==> src/rtl/imem_loader_if.sv <==
// Byte-stream, instruction-memory write and status signals of the instruction-memory loader.
// The loader takes the slave side; whoever feeds the stream and watches the status takes master.
interface imem_loader_if #(
  parameter int ADDR_W  = 6,
  parameter int INSTR_W = 19
);
  logic               in_valid;
  logic [7:0]         in_data;
  logic               in_ready;
  logic               restart;
  logic               mem_we;
  logic [ADDR_W-1:0]  mem_addr;
  logic [INSTR_W-1:0] mem_wdata;
  logic               cpu_reset;
  logic               done;
  logic               error;
  logic [1:0]         err_code;

  modport master (
    output in_valid, in_data, restart,
    input  in_ready, mem_we, mem_addr, mem_wdata, cpu_reset, done, error, err_code
  );

  modport slave (
    input  in_valid, in_data, restart,
    output in_ready, mem_we, mem_addr, mem_wdata, cpu_reset, done, error, err_code
  );
endinterface

==> src/rtl/imem_loader.sv <==
// Loads 19-bit instruction words from a checksummed byte stream into the processor's
// instruction memory, and holds the processor in reset until a load completes cleanly.
module imem_loader #(
  parameter int ADDR_W  = 6,
  parameter int INSTR_W = 19
) (
  input  logic        clk,
  input  logic        reset,
  imem_loader_if.slave bus
);

  localparam int DEPTH = 1 << ADDR_W;
  localparam int CNT_W = ADDR_W + 1;

  typedef enum logic [2:0] {S_IDLE, S_B0, S_B1, S_B2, S_CHK, S_DONE, S_ERR} state_t;

  state_t             state_q, state_d;
  logic [CNT_W-1:0]   cnt_q, cnt_d;
  logic [ADDR_W-1:0]  addr_q, addr_d;
  logic [INSTR_W-1:0] wdata_q, wdata_d;
  logic               we_q, we_d;
  logic [7:0]         csum_q, csum_d;
  logic [2:0]         hi_q, hi_d;
  logic [7:0]         mid_q, mid_d;
  logic               done_q, done_d;
  logic               error_q, error_d;
  logic [1:0]         code_q, code_d;
  logic               in_ready;
  logic               accept;

  assign in_ready = (state_q != S_DONE) && (state_q != S_ERR);
  assign accept   = bus.in_valid && in_ready;

  always_ff @(posedge clk or negedge reset) begin
    if (!reset) begin
      state_q <= S_IDLE;
      cnt_q   <= '0;
      addr_q  <= '0;
      wdata_q <= '0;
      we_q    <= 1'b0;
      csum_q  <= '0;
      hi_q    <= '0;
      mid_q   <= '0;
      done_q  <= 1'b0;
      error_q <= 1'b0;
      code_q  <= 2'b00;
    end else begin
      state_q <= state_d;
      cnt_q   <= cnt_d;
      addr_q  <= addr_d;
      wdata_q <= wdata_d;
      we_q    <= we_d;
      csum_q  <= csum_d;
      hi_q    <= hi_d;
      mid_q   <= mid_d;
      done_q  <= done_d;
      error_q <= error_d;
      code_q  <= code_d;
    end
  end

  always_comb begin
    state_d = state_q;
    cnt_d   = cnt_q;
    wdata_d = wdata_q;
    we_d    = 1'b0;
    csum_d  = csum_q;
    hi_d    = hi_q;
    mid_d   = mid_q;
    done_d  = done_q;
    error_d = error_q;
    code_d  = code_q;
    // The address advances the cycle after each write strobe; 6-bit wrap only follows a full load.
    addr_d  = we_q ? addr_q + ADDR_W'(1) : addr_q;

    case (state_q)
      S_IDLE: begin
        if (accept) begin
          csum_d = csum_q ^ bus.in_data;
          if (int'(bus.in_data) > DEPTH) begin
            state_d = S_ERR;
            error_d = 1'b1;
            code_d  = 2'b01;
          end else begin
            cnt_d   = (bus.in_data == 8'd0) ? CNT_W'(DEPTH) : CNT_W'(bus.in_data);
            state_d = S_B0;
          end
        end
      end
      S_B0: begin
        if (accept) begin
          if (bus.in_data[7:3] != 5'd0) begin
            state_d = S_ERR;
            error_d = 1'b1;
            code_d  = 2'b10;
          end else begin
            csum_d  = csum_q ^ bus.in_data;
            hi_d    = bus.in_data[2:0];
            state_d = S_B1;
          end
        end
      end
      S_B1: begin
        if (accept) begin
          csum_d  = csum_q ^ bus.in_data;
          mid_d   = bus.in_data;
          state_d = S_B2;
        end
      end
      S_B2: begin
        if (accept) begin
          csum_d  = csum_q ^ bus.in_data;
          wdata_d = INSTR_W'({hi_q, mid_q, bus.in_data});
          we_d    = 1'b1;
          cnt_d   = cnt_q - CNT_W'(1);
          state_d = (cnt_q == CNT_W'(1)) ? S_CHK : S_B0;
        end
      end
      S_CHK: begin
        if (accept) begin
          if (bus.in_data == csum_q) begin
            state_d = S_DONE;
            done_d  = 1'b1;
          end else begin
            state_d = S_ERR;
            error_d = 1'b1;
            code_d  = 2'b11;
          end
        end
      end
      S_DONE, S_ERR: begin
        if (bus.restart) begin
          state_d = S_IDLE;
          done_d  = 1'b0;
          error_d = 1'b0;
          code_d  = 2'b00;
          addr_d  = '0;
          csum_d  = '0;
          cnt_d   = '0;
        end
      end
      default: state_d = S_IDLE;
    endcase
  end

  assign bus.in_ready  = in_ready;
  assign bus.mem_we    = we_q;
  assign bus.mem_addr  = addr_q;
  assign bus.mem_wdata = wdata_q;
  assign bus.cpu_reset = (state_q != S_DONE);
  assign bus.done      = done_q;
  assign bus.error     = error_q;
  assign bus.err_code  = code_q;

endmodule

==> src/flat_wrapper.sv <==
// flat-port wrapper written by rule: the top's interface ports become plain ports
module imem_loader_flat 
#(
  parameter int ADDR_W  = 6,
  parameter int INSTR_W = 19
)
  (clk, reset, bus_in_valid, bus_in_data, bus_restart, bus_in_ready, bus_mem_we, bus_mem_addr, bus_mem_wdata, bus_cpu_reset, bus_done, bus_error, bus_err_code);
  imem_loader_if #(.ADDR_W(ADDR_W), .INSTR_W(INSTR_W)) bus_i ();
  input  logic clk;
  input  logic reset;
  input wire logic [$bits(bus_i.in_valid)-1:0] bus_in_valid;
  input wire logic [$bits(bus_i.in_data)-1:0] bus_in_data;
  input wire logic [$bits(bus_i.restart)-1:0] bus_restart;
  output wire logic [$bits(bus_i.in_ready)-1:0] bus_in_ready;
  output wire logic [$bits(bus_i.mem_we)-1:0] bus_mem_we;
  output wire logic [$bits(bus_i.mem_addr)-1:0] bus_mem_addr;
  output wire logic [$bits(bus_i.mem_wdata)-1:0] bus_mem_wdata;
  output wire logic [$bits(bus_i.cpu_reset)-1:0] bus_cpu_reset;
  output wire logic [$bits(bus_i.done)-1:0] bus_done;
  output wire logic [$bits(bus_i.error)-1:0] bus_error;
  output wire logic [$bits(bus_i.err_code)-1:0] bus_err_code;
  assign bus_i.in_valid = bus_in_valid;
  assign bus_i.in_data = bus_in_data;
  assign bus_i.restart = bus_restart;
  assign bus_in_ready = bus_i.in_ready;
  assign bus_mem_we = bus_i.mem_we;
  assign bus_mem_addr = bus_i.mem_addr;
  assign bus_mem_wdata = bus_i.mem_wdata;
  assign bus_cpu_reset = bus_i.cpu_reset;
  assign bus_done = bus_i.done;
  assign bus_error = bus_i.error;
  assign bus_err_code = bus_i.err_code;
  imem_loader #(.ADDR_W(ADDR_W), .INSTR_W(INSTR_W)) u_core (.clk(clk), .reset(reset), .bus(bus_i));
endmodule
==> config.mk <==
export PLATFORM = asap7
export DESIGN_NAME = imem_loader_flat
export DESIGN_NICKNAME = d
export VERILOG_FILES = /design/src/rtl/imem_loader_if.sv /design/src/rtl/imem_loader.sv /design/src/flat_wrapper.sv
export SDC_FILE = /design/constraint.sdc
export NUM_CORES = 1
export LEC_CHECK = 0
export ABC_AREA = 1
export BUFFER_PORTS_ARGS = -buffer_cell BUFx2_ASAP7_75t_R
export CORE_UTILIZATION = 35
export CORNER = BC
export CTS_CLUSTER_SIZE = 10
export DETAILED_ROUTE_END_ITERATION = 10
export SYNTH_ARGS = -nofsm -noshare
export SYNTH_HDL_FRONTEND = slang
export SYNTH_SLANG_ARGS = --single-unit
export TNS_END_PERCENT = 20
==> constraint.sdc <==
# times in ps, capacitances in fF
create_clock -name clk -period 270 [get_ports clk]
set_input_delay 27 -clock clk [delete_from_list [all_inputs] [get_ports clk]]
set_output_delay 27 -clock clk [all_outputs]
set_load 5 [all_outputs]
==> results of run 1 <==
placed cells by master, fill, tap and decap left out, drive strengths merged, types with 10 or more instances in the layout:
| master | synthesis | final |
|---|---|---|
| NAND2 | 76 | 76 |
| INV | 68 | 70 |
| BUF | 19 | 62 |
| DFFASRHQN | 59 | 59 |
| TIEHI | 1 | 59 |
| NOR2 | 44 | 44 |
| OAI21 | 27 | 27 |
| AO21 | 18 | 18 |
| OA21 | 17 | 17 |
| AOI21 | 16 | 16 |
| AND3 | 12 | 12 |
| AND2 | 11 | 11 |
| NAND3 | 10 | 10 |
| XNOR2 | 10 | 10 |
where the power goes:
| group | leakage (nW) | total (mW) | switching [mW] | internal [mW] |
|---|---|---|---|---|
| combinational | 23.5 | 1.35 | 0.829 | 0.520 |
| sequential | 6.88 | 0.649 | 0.123 | 0.526 |
| clock | 1.62 | 0.297 | 0.126 | 0.171 |
kinds of logic (layout without fill, tap and decap cells):
family	after synthesis	in the layout
XOR/XNOR	18	18
AND/OR/NAND/NOR	158	158
AO/OA/AOI/OAI	81	81
flip-flops	59	59
other	1	59
buffers and inverters	87	132
routing by layer:
metal / routed length (µm) / up-vias
M7: 0 / -
M4: 74 / 29
M5: 22 / 0
M6: 0 / 0
M3: 481 / 144
M2: 382 / 1899
M1: - / 1375
registers in the layout, summed over array words and instances (netlist names):
signal and count:
u_core.bus.err_code 2, u_core.csum_q 8, u_core.cnt_q 7, u_core.bus.error 1, u_core.mid_q 8, u_core.bus.mem_wdata 19
u_core.bus.mem_addr 6, u_core.hi_q 3, u_core.state_q 3, u_core.bus.done 1, u_core.bus.mem_we 1
final timing paths:
kind,from,end,slack [ps],cells after the start
max,u_core.state_q[1],u_core.cnt_q[6],28,7
min,bus_in_data[5],u_core.bus.mem_wdata[5],2,2
max reg2reg,u_core.state_q[1],u_core.cnt_q[6],28,7
min reg2reg,u_core.hi_q[1],u_core.hi_q[1],39,1
max in group asynchronous,reset,u_core.bus.err_code[1],211,1
min in group asynchronous,reset,u_core.bus.mem_wdata[10],12,1
layout make-up:
cell class | count | area share
clock buffer | 14 | 0.02872
clock inverter | 2 | 0.002780
inverter | 68 | 0.04818
multi-input combinational | 257 | 0.4246
sequential | 59 | 0.3553
tap | 90 | 0.04170
tie | 59 | 0.04100
timing repair buffer | 48 | 0.05768
stage by stage:
step	power, mW	utilization	std cells	area [µm²]
after floorplan	1.857	-	462	56.41
final	2.295	0.4189	597	62.94
after CTS	2.309	0.4189	597	62.94
after detailed placement	2.011	0.4057	581	60.96
after global placement	2.001	0.4057	581	60.96
after global routing	2.381	0.4189	597	62.94
==> impl_metrics.yaml, run 1 <==
outcome:
  status: "completed"
floorplan:
  ios: 44
  die_y_um: 14.41
  fp.dieArea_um2: 207.5
  die-width_um: 14.41
  coreArea_um2: 150.2
  core.rowCount: 45
  start_util: 0.3586
sta:
  timing.final.hold_violations: 0
  hold_ws_ps: 1.913
  finalSetupTns_ps: 0
  final.setup.worst_slack_ps: 27.85
  rsz0062_at_grt: "no"
  min_period_ps: 242.1
  timing.slew.headroom: 0.3478
  period_share: 0.8968
  skew_ps: 3.024
  slew_viol_final: 0
  worstMarginPinSlew_ps: 208.7
  fmaxAchievable_mhz: 4130
  setup_viol_count_final: 0
placed_design:
  dp.final_hpwl_um: 731.4
  pre_cts_ws_ps: 31.94
  place.gp.congestion: 0.5298
  io_buffers: 43
global_routing:
  grt_pass1_vias: 3217
  grt_pass1_wl_mm: 1.555
  grt.busiest_layer: "M2"
  grt_max_degree: 60
  grt_use_total: 0.05847
  use_m2: 0.1274
  overflow: 0
  m3_usage: 0.1209
  m4_usage: 0.02179
synthesis:
  synth_comb_area_leader: "simple AND/OR/NAND/NOR gates"
  synth_top_area_share: 0.4152
  yosysMostFrequentCell: "NAND2x1"
  synth_area_um2: 53.87
  synthSimpleGateAreaFrac: 0.2796
  avgSynthCellArea_um2: 0.1333
  ys_seq_elements: 59
  yosysSeqAreaShare: 0.4152
  synth_cells: 404
  synth_cell_types: 26
  postSynth.asyncResetShare: 1.000
  synth_compound_area_frac: 0.1627
  synth.area.top_cells: "DFFASRHQNx1 42%, NAND2x1 12%, NOR2x1 6.8%"
  synth-adder-area-share: 0
  synthTopCellsByCount: "71 x NAND2x1, 65 x INVx1, 59 x DFFASRHQNx1"
  synth_xor_area_frac: 0.05386
  yosysWarnings: 1
  synth_ff_type: "DFFASRHQNx1"
  synth_top_cell_by_area: "DFFASRHQNx1"
finish:
  multi_input_area_um2: 26.73
  area_delta_synth_final_pct: 16.83
  nFillCells: 766
  layout.nets: 514
  num_antenna_cells: 0
  seq_area_um2: 22.37
  drive_above_1_share: 0.2387
critical_path:
  crit_required_ps: 302
  path_max_fanout: 8
  path_cells: "XNOR2x1, NOR2x2, NOR2x2, NAND2x2, NAND2x2, OR2x2, OAI21x1"
  crit_path_end_kind: "flop"
  cp-start-kind: "flop"
  critical_path_buf_inv_count: 0
  cp_top_family: "simple AND/OR/NAND/NOR gates"
  cpMaxStageDelayCell: "DFFASRHQNx1"
  critPathArrivalTime_ps: 274
  crit_type: "flop to flop"
  critPathMaxStageDelay_ps: 64
clock_tree:
  cts_root_buffer: "BUFx4"
  tritoncts: "built"
  clk_latency_ps: 46
  h-tree-depth: 3
  cts_resized: 0
  cts.sinks: 59
  cts_setup_buffers: 0
  clkSlewWorstSetupHoldPaths_ps: 16
  numCtsBuffers: 9
  cts_hold_buf: 0
  cts_buffer_depth: 2
job:
  drv_cap: 0
route:
  vias: 3447
  drt_pass1_iterations: 3
  routed_wl_um: 961
  routed_via_density: 5.774
  drc: 0
  detail-route-antenna-nets: 0
  first_iter_violations: 22
  routedWlPerCell_um: 1.610
power:
  p_leak_nw: 31.98
  cellPowerDensity_nw_per_um2: 36460
  ir_drop_mv: 7.091
hold_path:
  min_path_type: "primary input to flop"
(Power assumes the default switching activity.)
==> run 2: changes to the inputs <==
PLACE_DENSITY = 0.53   (was unset)
SETUP_SLACK_MARGIN = 40.0   (was unset)
==> run 2 against run 1 <==
Net effect:
- global-route usage up 0.28 points
- die area unchanged
- highest routed layer unchanged
- hold slack better by 0.20 ps
- non-clock buffer count up 10
- first-iteration DRC count up 120%
- final area up 1.3%
- sequential cell count unchanged
- via count up 2.3%
- largest cell class unchanged
- clock skew down 0.71 ps
- fmax up 11%
==> impl_metrics.yaml, run 2 (synthesis gave the netlist of run 1 again) <==
critical_path:
  cp.depth: 7
  cpMaxStageDelayCell: "DFFASRHQNx1"
  path_cells: "BUFx3, INVx1, NOR2x1, NAND2x1, OAI21x1, OR2x2, OAI21x1"
  path_max_fanout: 8
  r2r_cells: 7
  critPathMaxStageDelay_ps: 49
  critPathArrivalTime_ps: 251
  worstReg2RegEnd: "u_core.cnt_q[4]"
  crit_path_end_kind: "flop"
  reg2reg_from: "u_core.state_q[2]"
  critical_path_buf_inv_count: 2
  r2r_setup_slack_ps: 52
  cpMostUsedCell: "OAI21x1"
  cp_top_family: "simple AND/OR/NAND/NOR gates"
  crit_required_ps: 303
  crit_type: "flop to flop"
  cp-start-kind: "flop"
finish:
  layout.nets: 524
  drive_above_1_share: 0.2519
  largest_reg_flops: 19
  area_delta_synth_final_pct: 18.32
  multi_input_area_um2: 26.73
  stdcell_count: 606
  most-common-layout-cells: "71 x NAND2x1, 65 x INVx1, 59 x DFFASRHQNx1, 59 x TIEHIx1, 47 x BUFx2"
  layout_commonest_cell: "NAND2x1"
  seq_area_um2: 22.37
  nFillCells: 763
  num_antenna_cells: 0
clock_tree:
  h-tree-depth: 3
  numCtsBuffers: 9
  cts_root_buffer: "BUFx4"
  clk_latency_ps: 46
  cts_buffer_depth: 2
  cts.sinks: 59
  tritoncts: "built"
  clkSlewWorstSetupHoldPaths_ps: 14
route:
  vias: 3526
  wl_m4_um: 64
  detail-route-antenna-nets: 0
  m3RoutedLength_um: 469
  first_iter_violations: 48
  drt-m2-wl_um: 436
  routed_via_density: 5.818
  routed_wl_mm: 1.002
  drt_pass1_iterations: 4
  drc: 0
  routedWlPerCell_um: 1.653
sta:
  period_share: 0.8067
  finalSetupTns_ps: 0
  slew_viol_final: 0
  rsz0062_at_grt: "no"
  setup_viol_count_final: 0
  fmaxAchievable_mhz: 4591
  timing.final.hold_violations: 0
  timing.slew.headroom: 0.5531
  worstMarginPinSlew_ps: 143.0
  min_period_ps: 217.8
  skew_ps: 2.311
floorplan:
  die_y_um: 14.41
  fp.dieArea_um2: 207.5
  coreArea_um2: 150.2
  die-width_um: 14.41
  ios: 44
  core.rowCount: 45
  start_util: 0.3586
global_routing:
  grt_max_degree: 50
  grt_pass1_wl_mm: 1.597
  overflow: 0
  grt_pass1_vias: 3177
  grt_use_total: 0.06123
hold_path:
  hold_end: "u_core.bus.mem_wdata[6]"
  min_path_type: "primary input to flop"
  hp-start: "bus_in_data[6]"
  whs_path_depth: 2
power:
  ir_drop_mv: 7.423
  cellPowerDensity_nw_per_um2: 36660
  p_leak_nw: 32.60
placed_design:
  place_inst: 582
  io_buffers: 43
  place.gp.congestion: 0.5237
  dp.final_hpwl_um: 744.1
job:
  drv_cap: 0
outcome:
  status: "completed"
run 2: cell types whose count changed in the layout (fill, tap and decap cells not counted):
cell	change
BUFx12	+1
BUFx2	+3
BUFx8	-1
BUFx3	+8
INVx4	-2
run 2: layout make-up:
cell class                      count  share of cell area
Sequential cell                    59              0.3509
Tie cell                           59             0.04048
Multi-Input combinational cell    257              0.4193
Timing Repair Buffer               58             0.07022
Inverter                           68             0.04758
Tap cell                           90             0.04117
Clock buffer                       15             0.03042
run 2: worst max-delay path by stage:
stage	startpoint	endpoint	slack [ps]
floorplan	u_core.state_q[1]	u_core.cnt_q[4]	54
global placement	u_core.state_q[1]	u_core.cnt_q[5]	36
detailed placement	u_core.state_q[1]	u_core.cnt_q[4]	32
CTS	u_core.state_q[1]	u_core.cnt_q[2]	43
global route	u_core.state_q[1]	bus_cpu_reset	45
finish	u_core.state_q[2]	u_core.cnt_q[4]	52
run 2: per-stage QoR:
| step | hold slack, ps | worst slack (ps) | utilization | total power, mW | instance area, µm² |
|---|---|---|---|---|---|
| detailed placement | 31.12 | 31.67 | 0.4063 | 2.014 | 61.05 |
| global placement | 31.43 | 36.08 | 0.4063 | 2.008 | 61.05 |
| CTS | 1.326 | 43.12 | 0.4225 | 2.328 | 63.48 |
| floorplan | 10.10 | 54.22 | - | 1.857 | 56.41 |
| finish | 2.116 | 52.19 | 0.4243 | 2.337 | 63.74 |
| global route | 0.1519 | 44.79 | 0.4243 | 2.427 | 63.74 |
run 2: metal layers:
metal  track usage  up-vias  share of wire
M1               -     1392              -
M2          0.1435     1966           0.44
M3          0.1132      140           0.47
M4         0.02008       28          0.064
M5         0.02428        0          0.031
M6               0        0              0
M7               0        -              0
run 2: power breakdown:
part           switching [mW]  internal (mW)
sequential              0.115          0.526
clock                   0.116          0.179
combinational           0.848          0.552
total                    1.08           1.26
run 2: repair_timing:
item,in CTS,in global routing
hold buffers,2,0
resized for setup,0,0
setup buffers,4,3
endpoints found under the setup margin,16,7
hold endpoints to repair,10,0
pin swaps,0,2
